### src/rtl/hwpe_stream_source_realign_cmd_if.sv
// ============================================================================
// Module      : hwpe_stream_intf_stream
// Description : HWPE-Stream handshake bundle (valid/ready/data/strb).
//               The producer drives valid, data and strb; the consumer
//               drives ready.
// Ports       : none (signal bundle only)
//               master/source : producer side view
//               slave/sink    : consumer side view
// Revision    : 1.0 - initial release
// ============================================================================
`default_nettype none

interface hwpe_stream_intf_stream #(
  parameter int unsigned DATA_WIDTH = 32
) ();

  localparam int unsigned STRB_WIDTH = DATA_WIDTH / 8;

  logic                  valid;
  logic                  ready;
  logic [DATA_WIDTH-1:0] data;
  logic [STRB_WIDTH-1:0] strb;

  modport master (output valid, output data, output strb, input  ready);
  modport slave  (input  valid, input  data, input  strb, output ready);
  modport source (output valid, output data, output strb, input  ready);
  modport sink   (input  valid, input  data, input  strb, output ready);

endinterface

`default_nettype wire

### src/rtl/hwpe_stream_source_realign_cmd.sv
// ============================================================================
// Module      : hwpe_stream_source_realign_cmd
// Description : Command-driven source-side realigner for HWPE-Streams.
//               Each queued line command (byte offset, word count, tail
//               byte count) turns a run of misaligned memory words into
//               aligned output words, with a tail strobe on the last word
//               of the line. Commands sit in a small FIFO so address
//               generation is decoupled from the data path.
// Ports       : clk_i, rst_ni (async, active-low), clear_i (sync clear)
//               cmd_valid_i/cmd_ready_o/cmd_offset_i/cmd_len_i/cmd_tail_i
//                 line command write port
//               push_i      : memory words in (strb ignored)
//               pop_o       : realigned words out
//               busy_o      : FSM active or commands pending
//               line_done_o : one-cycle pulse per retired command
// Revision    : 1.0 - initial release
// ============================================================================
`default_nettype none

module hwpe_stream_source_realign_cmd #(
  parameter int unsigned DATA_WIDTH     = 32,
  parameter int unsigned CMD_FIFO_DEPTH = 4
) (
  input  logic                                 clk_i,
  input  logic                                 rst_ni,
  input  logic                                 clear_i,
  input  logic                                 cmd_valid_i,
  output logic                                 cmd_ready_o,
  input  logic [$clog2(DATA_WIDTH/8)-1:0]      cmd_offset_i,
  input  logic [15:0]                          cmd_len_i,
  input  logic [$clog2(DATA_WIDTH/8):0]        cmd_tail_i,
  hwpe_stream_intf_stream.slave                push_i,
  hwpe_stream_intf_stream.master               pop_o,
  output logic                                 busy_o,
  output logic                                 line_done_o
);

  localparam int unsigned NB     = DATA_WIDTH / 8;
  localparam int unsigned OFF_W  = $clog2(NB);
  localparam int unsigned TAIL_W = OFF_W + 1;
  localparam int unsigned PTR_W  = $clog2(CMD_FIFO_DEPTH);
  localparam int unsigned CNT_W  = PTR_W + 1;
  localparam int unsigned SH_W   = $clog2(2 * DATA_WIDTH);

  typedef enum logic [1:0] {
    IDLE   = 2'd0,
    PRIME  = 2'd1,
    STREAM = 2'd2
  } state_e;

  // --------------------------------------------------------------------------
  // Command FIFO
  // --------------------------------------------------------------------------
  logic [OFF_W-1:0]  off_mem  [CMD_FIFO_DEPTH];
  logic [15:0]       len_mem  [CMD_FIFO_DEPTH];
  logic [TAIL_W-1:0] tail_mem [CMD_FIFO_DEPTH];

  logic [PTR_W-1:0]  wr_ptr_q;
  logic [PTR_W-1:0]  rd_ptr_q;
  logic [PTR_W-1:0]  rd_ptr_nxt;
  logic [CNT_W-1:0]  count_q;
  logic              fifo_full;
  logic              cmd_push;
  logic              retire;

  function automatic logic [PTR_W-1:0] ptr_inc(input logic [PTR_W-1:0] p);
    return (p == PTR_W'(CMD_FIFO_DEPTH - 1)) ? '0 : p + 1'b1;
  endfunction

  // No bypass: a full FIFO refuses a write even if the head retires now.
  assign fifo_full   = (count_q == CNT_W'(CMD_FIFO_DEPTH));
  assign cmd_ready_o = ~fifo_full;
  assign cmd_push    = cmd_valid_i & ~fifo_full;
  assign rd_ptr_nxt  = ptr_inc(rd_ptr_q);

  always_ff @(posedge clk_i) begin
    if (cmd_push) begin
      off_mem[wr_ptr_q]  <= cmd_offset_i;
      len_mem[wr_ptr_q]  <= cmd_len_i;
      tail_mem[wr_ptr_q] <= cmd_tail_i;
    end
  end

  always_ff @(posedge clk_i or negedge rst_ni) begin
    if (!rst_ni) begin
      wr_ptr_q <= '0;
      rd_ptr_q <= '0;
      count_q  <= '0;
    end else if (clear_i) begin
      wr_ptr_q <= '0;
      rd_ptr_q <= '0;
      count_q  <= '0;
    end else begin
      if (cmd_push) wr_ptr_q <= ptr_inc(wr_ptr_q);
      if (retire)   rd_ptr_q <= rd_ptr_nxt;
      case ({cmd_push, retire})
        2'b10:   count_q <= count_q + 1'b1;
        2'b01:   count_q <= count_q - 1'b1;
        default: count_q <= count_q;
      endcase
    end
  end

  // Head command drives the active line; the following entry is looked at
  // when a line retires so the next line can start without a bubble.
  logic [OFF_W-1:0]  head_off;
  logic [15:0]       head_len;
  logic [TAIL_W-1:0] head_tail;
  logic [OFF_W-1:0]  nxt_off;
  logic [15:0]       nxt_len;

  assign head_off  = off_mem[rd_ptr_q];
  assign head_len  = len_mem[rd_ptr_q];
  assign head_tail = tail_mem[rd_ptr_q];
  assign nxt_off   = off_mem[rd_ptr_nxt];
  assign nxt_len   = len_mem[rd_ptr_nxt];

  // --------------------------------------------------------------------------
  // Control FSM
  // --------------------------------------------------------------------------
  state_e            state_q;
  state_e            state_d;
  logic [15:0]       out_cnt_q;
  logic [DATA_WIDTH-1:0] prev_q;
  logic              line_done_q;

  logic              cnt_clr;
  logic              cnt_inc;
  logic              prev_ld;
  logic              push_ready;
  logic              pop_valid;
  logic              last_word;

  assign last_word = (state_q == STREAM) && (out_cnt_q == head_len - 16'd1);

  always_comb begin
    state_d    = state_q;
    retire     = 1'b0;
    cnt_clr    = 1'b0;
    cnt_inc    = 1'b0;
    prev_ld    = 1'b0;
    push_ready = 1'b0;
    pop_valid  = 1'b0;
    unique case (state_q)
      IDLE: begin
        if (count_q != '0) begin
          if (head_len == 16'd0) begin
            retire = 1'b1;
          end else begin
            cnt_clr = 1'b1;
            state_d = (head_off == '0) ? STREAM : PRIME;
          end
        end
      end
      PRIME: begin
        push_ready = 1'b1;
        if (push_i.valid) begin
          prev_ld = 1'b1;
          state_d = STREAM;
        end
      end
      STREAM: begin
        pop_valid  = push_i.valid;
        push_ready = pop_o.ready;
        if (push_i.valid && pop_o.ready) begin
          prev_ld = 1'b1;
          cnt_inc = 1'b1;
          if (last_word) begin
            retire  = 1'b1;
            cnt_clr = 1'b1;
            // A zero-length follower is retired from IDLE next cycle, so
            // only one command ever leaves the FIFO per clock.
            if (count_q > CNT_W'(1)) begin
              if (nxt_len == 16'd0) state_d = IDLE;
              else                  state_d = (nxt_off == '0) ? STREAM : PRIME;
            end else begin
              state_d = IDLE;
            end
          end
        end
      end
      default: state_d = IDLE;
    endcase
    // Clear wins over any handshake in the same cycle.
    if (clear_i) begin
      push_ready = 1'b0;
      pop_valid  = 1'b0;
    end
  end

  always_ff @(posedge clk_i or negedge rst_ni) begin
    if (!rst_ni) begin
      state_q     <= IDLE;
      out_cnt_q   <= '0;
      prev_q      <= '0;
      line_done_q <= 1'b0;
    end else if (clear_i) begin
      state_q     <= IDLE;
      out_cnt_q   <= '0;
      prev_q      <= '0;
      line_done_q <= 1'b0;
    end else begin
      state_q     <= state_d;
      line_done_q <= retire;
      if (cnt_clr)      out_cnt_q <= '0;
      else if (cnt_inc) out_cnt_q <= out_cnt_q + 16'd1;
      if (prev_ld)      prev_q    <= push_i.data;
    end
  end

  // --------------------------------------------------------------------------
  // Data path: realign, strobe, mask
  // --------------------------------------------------------------------------
  logic [SH_W-1:0]       rsh;
  logic [SH_W-1:0]       lsh;
  logic [DATA_WIDTH-1:0] realigned;
  logic [TAIL_W-1:0]     tail_eff;
  logic [NB-1:0]         strb;
  logic [DATA_WIDTH-1:0] masked;

  // Low bytes come from the previous word's upper part, high bytes from the
  // current word's lower part. Offset 0 is a plain pass-through.
  assign rsh       = SH_W'({head_off, 3'b000});
  assign lsh       = SH_W'(DATA_WIDTH) - rsh;
  assign realigned = (head_off == '0) ? push_i.data
                                      : ((push_i.data << lsh) | (prev_q >> rsh));
  assign tail_eff  = (head_tail == '0) ? TAIL_W'(NB) : head_tail;

  always_comb begin
    strb   = '1;
    masked = '0;
    if (last_word) begin
      for (int b = 0; b < NB; b++) begin
        strb[b] = (TAIL_W'(b) < tail_eff);
      end
    end
    for (int b = 0; b < NB; b++) begin
      masked[8*b +: 8] = strb[b] ? realigned[8*b +: 8] : 8'h00;
    end
  end

  assign push_i.ready = push_ready;
  assign pop_o.valid  = pop_valid;
  assign pop_o.data   = (state_q == STREAM) ? masked : '0;
  assign pop_o.strb   = strb;

  assign busy_o      = (state_q != IDLE) || (count_q != '0);
  assign line_done_o = line_done_q;

endmodule

`default_nettype wire

### src/flat_wrapper.sv
// flat-port wrapper written by rule: the top's interface ports become plain ports
module hwpe_stream_source_realign_cmd_flat 
#(
  parameter int unsigned DATA_WIDTH     = 32,
  parameter int unsigned CMD_FIFO_DEPTH = 4
)
  (clk_i, rst_ni, clear_i, cmd_valid_i, cmd_ready_o, cmd_offset_i, cmd_len_i, cmd_tail_i, busy_o, line_done_o, push_i_valid, push_i_data, push_i_strb, push_i_ready, pop_o_valid, pop_o_data, pop_o_strb, pop_o_ready);
  hwpe_stream_intf_stream #(.DATA_WIDTH(DATA_WIDTH)) push_i_i ();
  hwpe_stream_intf_stream #(.DATA_WIDTH(DATA_WIDTH)) pop_o_i ();
  input  logic clk_i;
  input  logic rst_ni;
  input  logic clear_i;
  input  logic cmd_valid_i;
  output logic cmd_ready_o;
  input  logic [$clog2(DATA_WIDTH/8)-1:0] cmd_offset_i;
  input  logic [15:0] cmd_len_i;
  input  logic [$clog2(DATA_WIDTH/8):0] cmd_tail_i;
  output logic busy_o;
  output logic line_done_o;
  input wire logic [$bits(push_i_i.valid)-1:0] push_i_valid;
  input wire logic [$bits(push_i_i.data)-1:0] push_i_data;
  input wire logic [$bits(push_i_i.strb)-1:0] push_i_strb;
  output wire logic [$bits(push_i_i.ready)-1:0] push_i_ready;
  output wire logic [$bits(pop_o_i.valid)-1:0] pop_o_valid;
  output wire logic [$bits(pop_o_i.data)-1:0] pop_o_data;
  output wire logic [$bits(pop_o_i.strb)-1:0] pop_o_strb;
  input wire logic [$bits(pop_o_i.ready)-1:0] pop_o_ready;
  assign push_i_i.valid = push_i_valid;
  assign push_i_i.data = push_i_data;
  assign push_i_i.strb = push_i_strb;
  assign push_i_ready = push_i_i.ready;
  assign pop_o_valid = pop_o_i.valid;
  assign pop_o_data = pop_o_i.data;
  assign pop_o_strb = pop_o_i.strb;
  assign pop_o_i.ready = pop_o_ready;
  hwpe_stream_source_realign_cmd #(.DATA_WIDTH(DATA_WIDTH), .CMD_FIFO_DEPTH(CMD_FIFO_DEPTH)) u_core (.clk_i(clk_i), .rst_ni(rst_ni), .clear_i(clear_i), .cmd_valid_i(cmd_valid_i), .cmd_ready_o(cmd_ready_o), .cmd_offset_i(cmd_offset_i), .cmd_len_i(cmd_len_i), .cmd_tail_i(cmd_tail_i), .push_i(push_i_i), .pop_o(pop_o_i), .busy_o(busy_o), .line_done_o(line_done_o));
endmodule
### config.mk
export PLATFORM = ihp-sg13g2
export DESIGN_NAME = hwpe_stream_source_realign_cmd_flat
export DESIGN_NICKNAME = d
export VERILOG_FILES = /design/src/rtl/hwpe_stream_source_realign_cmd_if.sv /design/src/rtl/hwpe_stream_source_realign_cmd.sv /design/src/flat_wrapper.sv
export SDC_FILE = /design/constraint.sdc
export NUM_CORES = 1
export LEC_CHECK = 0
export ABC_AREA = 1
export BUFFER_PORTS_ARGS = -buffer_cell sg13g2_buf_2
export CORE_ASPECT_RATIO = 1.25
export CORE_MARGIN = 17
export CORE_UTILIZATION = 59
export DETAILED_ROUTE_END_ITERATION = 8
export PLACE_DENSITY = 0.83
export SETUP_SLACK_MARGIN = 0.05
export SLEW_MARGIN = 20
export SYNTH_ARGS = -nofsm -noshare
export SYNTH_HDL_FRONTEND = slang
export SYNTH_SLANG_ARGS = --single-unit
export TNS_END_PERCENT = 30
### constraint.sdc
create_clock -name clk_i -period 3.1 [get_ports clk_i]
set_clock_uncertainty 0.05 [all_clocks]
set_input_delay 0.62 -clock clk_i [delete_from_list [all_inputs] [get_ports clk_i]]
set_output_delay 0.62 -clock clk_i [all_outputs]
set_load 0.01 [all_outputs]
==> results of run 1 <==
[registers in the layout, summed over array words and instances (netlist names), 3 cells and up]
register / flops
u_core.out_cnt_q: 16
u_core.count_q: 3
u_core.tail_mem: 12
u_core.len_mem: 64
u_core.prev_q: 24
u_core.off_mem: 8
[power breakdown]
group	internal (mW)	switching, mW
clock	1.53	0.640
sequential	2.88	0.169
combinational	0.497	0.858
total	4.91	1.67
[worst register-to-register path: cells and delay by family, from the launching register on]
kind,cells,stage delay (ns)
XOR/XNOR,1,0.10
buffers and inverters,3,0.36
flip-flops,1,0.23
AND/OR/NAND/NOR,22,1.95
[layer usage]
layer   wire, microns  GRT usage  up-vias
Metal5             54          0        -
Metal1              -          -     4179
Metal3          12700      0.163      423
Metal2          16700      0.317     3787
Metal4           2530    0.00317        4
[repair_timing]
item	4_1_cts	5_1_grt
gates resized for setup	15	19
pin swaps	11	13
endpoints found under the setup margin	33	46
setup buffers	17	1
hold buffers	0	0
[worst paths after layout]
| kind | startpoint | endpoint | slack, ns | depth (start not counted) |
|---|---|---|---|---|
| worst min register to register | u_core.len_mem[2][7] | u_core.len_mem[2][7] | 0.24 | 2 |
| min in group asynchronous | rst_ni | u_core.prev_q[26] | 0.45 | 1 |
| max in group asynchronous | rst_ni | u_core.prev_q[23] | 1.86 | 4 |
| worst max register to register | u_core.rd_ptr_q[0] | u_core.count_q[2] | 0.30 | 26 |
| worst min-delay path | u_core.len_mem[2][7] | u_core.len_mem[2][7] | 0.24 | 2 |
| worst max-delay path | u_core.rd_ptr_q[0] | pop_o_data[23] | -0.29 | 25 |
[layout make-up]
cell class	instances	area [sq um]	share of cell area
Multi-Input combinational cell	748	6680	0.370
Clock buffer	49	1500	0.0834
Clock inverter	6	32.7	0.00181
Sequential cell	134	6570	0.364
Inverter	146	829	0.0460
Tie cell	85	617	0.0342
Timing Repair Buffer	211	1810	0.100
[metrics by stage]
| step | total power, mW | setup TNS (ns) | setup WS [ns] |
|---|---|---|---|
| 5_1_grt | 6.86 | -14.07 | -0.552 |
| 3_5_place_dp | 4.35 | -0.619 | -0.0428 |
| 3_3_place_gp | 4.31 | 0 | 0.00191 |
| 6_report | 6.58 | -6.91 | -0.291 |
| 2_1_floorplan | 3.90 | 0 | 0.318 |
| 4_1_cts | 6.55 | -6.55 | -0.270 |
[kinds of logic (layout without fill, tap and decap cells)]
group | Yosys count | count (layout) | share of synthesized area
buf+inv | 207 | 412 | 0.0942
flops | 134 | 134 | 0.451
other cells | 1 | 85 | 0.000498
compound gates | 236 | 236 | 0.159
simple gates | 502 | 502 | 0.286
xor+xnor | 9 | 9 | 0.00897
mux | 1 | 1 | 0.00125
[layout by cell type (no fill, tap or decap), drive strengths merged, types with 2 or more instances in the layout]
master	netlist	final
buf	61	260
nor2b	11	11
nand3	57	57
o21ai	145	145
nand2b	10	10
nand4	13	13
and2	3	3
nand3b	3	3
dfrbpq	134	134
a221oi	22	22
a22oi	26	26
and3	7	7
or4	2	2
xnor2	9	9
nor2	108	108
nor4	8	8
nand2	243	243
inv	146	152
a21oi	42	42
or2	2	2
nor3	35	35
tiehi	1	85
==> flow_summary.ini, run 1 <==
[sta]
layout_setup_ws_ns = -0.291
hold_violations = 0
whs_ns = 0.235
drv_fanout = 1
fin_crit_sh = 1.09
setup_viol = 27
rsz0062_at_grt = true
fmax_mhz = 295
slew_viol_final = 0
min_period_ns = 3.39
slew_headroom = 0.866
tightest_slew_ns = 0.335

[place]
post-dp-hpwl_microns = 23800
port_buffers = 98
place_area_sq_um = 16300
place.detailed.instances = 1306
place.gp.congestion = 0.526

[final_layout]
final_area_sq_um = 18000
stdcell_count = 1379
drive_above_1_share = 0.166
n_fill_cell = 1071
final_nets = 1438
synthToLayoutAreaGrowth_pct = 23.8
num_antenna_cells = 0
final_util = 0.757

[worst_setup_path]
crit_path_start_kind = register
critPathKind = reg2out
max_stage_delay_ns = 0.23
critPathBufInv = 4
crit_required_ns = 2.43
crit_fanout = 8
crit_arrival_ns = 2.72
path_delay_family = simple AND/OR/NAND/NOR gates
worstSetupEndpointType = output pin
crit_top_cell = nand2_2
cp_slowest_cell = dfrbpq_2

[synthesis]
synth_top_cell_area_share = 0.451
yosys.cell_types.count = 34
synth_area_leaders = dfrbpq_1 45%, nand2_1 12%, o21ai_1 9.0%
ys_seq_area_frac = 0.451
syn_inst = 1090
ys_top_cells_by_count = 232 x nand2_1, 145 x o21ai_1, 141 x inv_1
synth_flop_cell = dfrbpq_1
synth_top_cell_by_area = dfrbpq_1
ys_seq_elements = 134
syn_area_per_cell_sq_um = 13.4
synthMostInstantiatedCell = nand2_1
synth-warning-count = 1
syn-cell-area_sq_um = 14600

[drt]
antenna_left = 0
wl_per_cell_microns = 23.2
num_vias = 8393
route.detailed.drc = 0
drt-vias-per-instance = 6.09
routed_wl_microns = 32000
drt_iter0_drc = 640
firstDrtPassIters = 5

[global_routing]
grt_antenna_before_repair = 0
grt_use_total = 0.116
grt_pass1_wl_microns = 50800
grt_max_degree = 17
overflow = 0
grt_pass1_vias = 7959

[status]
status = finished with violations
violations = fanout limit, setup timing

[cts]
cts_tree = done
clk_latency_ns = 0.37
clockBufferDepth = 3
htreeDepth = 5
cts.sinks = 134
path_clk_slew_ns = 0.03
cts_buffers = 49
cts_root_buffer = buf_8

[floorplan]
n_tap_cell = 0
core_sq_um = 23800
die_w_microns = 175
dieArea_sq_um = 36600
num_io_pins = 104
num_rows = 45
die_h_microns = 210
initial_utilization = 0.611

[flow_run]
maxCapViolCount = 0

[power_and_ir_drop]
p_leak_nw = 483
ir_worst_vdd_uv = 4560
powerDensity_nw_per_um2 = 365

[hold_path]
hold_path_class = reg2reg
Power figures use the tool's default switching activity.
==> run 2: changes to the inputs <==
PLACE_DENSITY = 0.88   (was 0.83)
==> flow_summary.ini, run 2 (synthesis results as in run 1) <==
[drt]
highest_layer = Metal5
drt_iter0_drc = 830
antenna_left = 0
wl_metal2_microns = 17900
metal3_length_microns = 12800
routed_wl_microns = 33500
drt-vias-per-instance = 6.18
wl_per_cell_microns = 24.2
firstDrtPassIters = 5
wl_metal4_microns = 2650
route.detailed.drc = 0
num_vias = 8553

[cts]
cts.sinks = 134
cts_buffers = 49
path_clk_slew_ns = 0.03
htreeDepth = 5
clk_latency_ns = 0.37
clockBufferDepth = 3
cts_root_buffer = buf_8
cts_tree = done

[final_layout]
largest_register_ffs = 64
num_antenna_cells = 0
top_regs = u_core.len_mem: 64 flops, u_core.prev_q: 24 flops, u_core.out_cnt_q: 16 flops
stdcell_count = 1385
synthToLayoutAreaGrowth_pct = 25.4
regMostFlops = u_core.len_mem
final_common_cell = nand2_1
final_cell_mix = 220 x nand2_1, 145 x o21ai_1, 142 x inv_1
final_nets = 1444
drive_above_1_share = 0.186

[worst_setup_path]
crit_fanout = 8
worstSetupEndpointType = output pin
crit_path_start_kind = register
reg2regPathDepth = 24
reg2reg_from = u_core.rd_ptr_q[0]
worstReg2RegEnd = u_core.count_q[2]
crit_arrival_ns = 2.73
regToRegSetupSlack_ns = 0.29
crit_required_ns = 2.43
critPathKind = reg2out

[global_routing]
grt_pass1_wl_microns = 51800
overflow = 0
grt_use_total = 0.120
grt_antenna_before_repair = 0
grt_max_degree = 17
grt_pass1_vias = 7938

[sta]
layout_setup_ws_ns = -0.303
drv_fanout = 1
hold_violations = 0
whs_ns = 0.237
slew_viol_final = 0
fmax_mhz = 294
tns_ns = -6.97
tightest_slew_ns = 0.329
fin_crit_sh = 1.10
rsz0062_at_grt = true
min_period_ns = 3.40
setup_viol = 27
slew_headroom = 0.869

[status]
status = finished with violations
violations = fanout limit, setup timing

[floorplan]
dieArea_sq_um = 36600
num_rows = 45
core_sq_um = 23800
die_h_microns = 210
initial_utilization = 0.611
die_w_microns = 175
n_tap_cell = 0
num_io_pins = 104

[place]
place.detailed.instances = 1304
port_buffers = 98
post-dp-hpwl_microns = 23900
place.gp.congestion = 0.516

[flow_run]
maxCapViolCount = 0

[hold_path]
hold_start = u_core.len_mem[3][14]
whs_endpoint = u_core.len_mem[3][14]
hold_path_class = reg2reg
hold_depth = 2

[power_and_ir_drop]
ir_worst_vdd_uv = 5690
powerDensity_nw_per_um2 = 365
p_leak_nw = 491
run 2: changes by cell type in the layout (fill, tap and decap cells not counted), sizes merged:
cell / before / now
buf: 260 / 266
run 2: layout make-up:
type | count | area (sq um)
Multi-Input combinational cell | 748 | 6830
Clock buffer | 49 | 1500
Fill cell | 954 | 5570
Timing Repair Buffer | 217 | 1890
Inverter | 146 | 835
Tie cell | 85 | 617
Clock inverter | 6 | 32.7
Sequential cell | 134 | 6570
run 2: how the worst max path moves through the flow:
stage	from	end	slack, ns
2_1_floorplan	u_core.rd_ptr_q[0]	pop_o_data[10]	0.32
3_3_place_gp	u_core.rd_ptr_q[1]	pop_o_data[23]	0.05
3_5_place_dp	u_core.rd_ptr_q[1]	pop_o_data[23]	-0.02
4_1_cts	u_core.rd_ptr_q[1]	pop_o_data[19]	-0.23
5_1_grt	u_core.rd_ptr_q[1]	pop_o_data[22]	-0.55
6_report	u_core.rd_ptr_q[0]	pop_o_data[22]	-0.30
run 2: metrics by stage:
step | total power [mW] | instance area, sq um | utilization | setup WS [ns]
after floorplan | 3.90 | 15200 | - | 0.318
after global placement | 4.29 | 16300 | 0.683 | 0.0529
after detailed placement | 4.34 | 16300 | 0.683 | -0.0187
after CTS | 6.58 | 18100 | 0.758 | -0.235
after global routing | 6.92 | 18300 | 0.766 | -0.554
final | 6.67 | 18300 | 0.766 | -0.303
run 2: critical path: stages, from the launching register on:
cell and delay (ns):
dfrbpq_2 0.22, buf_8 0.10, nor2_2 0.09, nand2b_1 0.08, o21ai_1 0.06, nor2_2 0.09, nor3_2 0.11, nand4_1 0.20
nor3_2 0.16, nand4_1 0.12, buf_2 0.13, nor2_1 0.08, nand2_1 0.06, nand2_1 0.05, xnor2_1 0.09, nor2b_2 0.13
nand3_1 0.10, nor2_2 0.11, inv_2 0.07, nor2_2 0.07, buf_8 0.11, nor3_2 0.04, buf_2 0.10
run 2: layer usage:
metal,vias up,GRT usage
Metal5,-,0
Metal4,9,0.00524
Metal3,455,0.163
Metal2,3903,0.331
Metal1,4186,-
run 2: power breakdown:
part           switching, mW  total [mW]  internal, mW
Combinational          0.897        1.42         0.519
Sequential             0.180        3.06          2.88
Clock                  0.655        2.19          1.53
Total                   1.73        6.67          4.94
run 2: what timing repair did:
item / 4_1_cts / 5_1_grt
pin swaps: 19 / 18
hold buffers: 0 / 0
endpoints found under the hold margin: 0 / 0
resized for setup: 24 / 39
setup buffers: 22 / 4
endpoints found under the setup margin: 31 / 45
==> run 3: changes to the inputs <==
SETUP_SLACK_MARGIN = 0.3   (was 0.05)
==> flow_summary.ini, run 3 (synthesis results as in run 1) <==
[status]
status = finished with violations
violations = fanout limit, setup timing

[global_routing]
grt_antenna_before_repair = 0
overflow = 0
grt_use_total = 0.120
grt_max_degree = 17
grt_pass1_vias = 7939
grt_pass1_wl_microns = 52000

[cts]
clockBufferDepth = 3
cts_root_buffer = buf_8
cts_buffers = 49
path_clk_slew_ns = 0.03
cts_tree = done
clk_latency_ns = 0.37
cts.sinks = 134
htreeDepth = 5

[sta]
hold_violations = 0
slew_headroom = 0.869
min_period_ns = 3.46
rsz0062_at_grt = true
layout_setup_ws_ns = -0.363
drv_fanout = 1
setup_viol = 27
whs_ns = 0.238
slew_viol_final = 0
fmax_mhz = 289
tightest_slew_ns = 0.329
fin_crit_sh = 1.12

[drt]
antenna_left = 0
routed_wl_microns = 34900
drt-vias-per-instance = 6.30
drt_iter0_drc = 878
wl_per_cell_microns = 25.2
num_vias = 8722
wl_metal4_microns = 3620
route.detailed.drc = 0
wl_metal2_microns = 18100
metal3_length_microns = 13100
firstDrtPassIters = 5

[floorplan]
die_w_microns = 175
num_rows = 45
initial_utilization = 0.611
n_tap_cell = 0
dieArea_sq_um = 36600
die_h_microns = 210
num_io_pins = 104
core_sq_um = 23800

[power_and_ir_drop]
p_leak_nw = 484
ir_worst_vdd_uv = 7300
powerDensity_nw_per_um2 = 364

[final_layout]
largest_register_ffs = 64
synthToLayoutAreaGrowth_pct = 26.8
final_common_cell = nand2_1
regMostFlops = u_core.len_mem
final_area_sq_um = 18500
num_antenna_cells = 0
final_nets = 1444
final_cell_mix = 221 x nand2_1, 145 x o21ai_1, 141 x inv_1
top_regs = u_core.len_mem: 64 flops, u_core.prev_q: 24 flops, u_core.out_cnt_q: 16 flops
drive_above_1_share = 0.211

[worst_setup_path]
worstSetupEndpointType = output pin
critPathKind = reg2out
reg2regPathDepth = 25
crit_required_ns = 2.43
crit_arrival_ns = 2.79
crit_fanout = 8
crit_path_start_kind = register

[hold_path]
hold_depth = 2
hold_path_class = reg2reg

[place]
place_area_sq_um = 16300
port_buffers = 98
place.gp.congestion = 0.516
post-dp-hpwl_microns = 23900

[flow_run]
maxCapViolCount = 0
## run 3: cell types whose count changed in the layout (fill, tap and decap cells not counted), moves of 2 or more
cell,before,now
nor3_1,16,3
nor3_2,19,32
buf_1,102,91
nor2_1,74,64
nor2_2,34,44
buf_2,107,112
buf_4,1,5
buf_8,40,42
## run 3: path summary, 6_finish.rpt
| path | slack [ns] | start | end |
|---|---|---|---|
| hold / removal | 0.24 | u_core.len_mem[3][14] | u_core.len_mem[3][14] |
| setup / recovery | -0.36 | u_core.rd_ptr_q[0] | pop_o_data[22] |
| max in group asynchronous | 2.01 | rst_ni | u_core.out_cnt_q[13] |
| min in group asynchronous | 0.42 | rst_ni | u_core.prev_q[17] |
| hold reg to reg | 0.24 | u_core.len_mem[3][14] | u_core.len_mem[3][14] |
| setup reg to reg | 0.17 | u_core.rd_ptr_q[0] | u_core.out_cnt_q[15] |
## run 3: area by class of cell
cell class	instances	area (sq um)
sequential	134	6570
clock buffer	49	1500
fill	933	5360
inverter	146	836
multi-input combinational	748	6960
tie	85	617
timing repair buffer	217	1960
clock inverter	6	32.7
## run 3: critical path: stages, from the launching register on
cell,delay (ns)
dfrbpq_2,0.22
nand2_2,0.07
buf_8,0.10
nor2_2,0.06
nor2_1,0.06
nand2_1,0.08
inv_2,0.06
nor3_2,0.11
nand4_1,0.21
nor3_2,0.16
nand4_1,0.13
buf_2,0.13
nor3_2,0.13
nand3_1,0.15
buf_2,0.11
nand3_1,0.05
nand2_2,0.06
nand3_1,0.05
nor2_2,0.06
inv_2,0.06
nor2_2,0.05
buf_8,0.10
nor3_2,0.09
buf_2,0.11
## run 3: per-stage QoR
| stage | worst slack (ns) | utilization | TNS (ns) | instances | power [mW] |
|---|---|---|---|---|---|
| after CTS | -0.235 | 0.760 | -5.73 | 1381 | 6.58 |
| after global placement | 0.0529 | 0.683 | 0 | 1304 | 4.29 |
| after floorplan | 0.318 | - | 0 | 1174 | 3.90 |
| after detailed placement | -0.0187 | 0.683 | -0.188 | 1304 | 4.34 |
| final | -0.363 | 0.775 | -8.50 | 1385 | 6.72 |
| after global routing | -0.601 | 0.775 | -15.04 | 1385 | 6.96 |
## run 3: what timing repair did
item,CTS,global route
pin swaps,20,60
setup buffers,22,4
setup endpoints to repair,44,58
cloned,0,0
gates resized for setup,37,69
hold buffers,0,0
## run 3: report_power, final
part           total (mW)  internal (mW)  switching (mW)
logic                1.46          0.537           0.924
registers            3.06           2.88           0.180
clock network        2.19           1.53           0.660
## run 3: per-layer routing
metal,up-vias,track usage,share of wire
Metal1,4188,-,-
Metal2,3946,0.334,0.52
Metal3,579,0.163,0.38
Metal4,9,0.00524,0.10
Metal5,-,0,0.0015
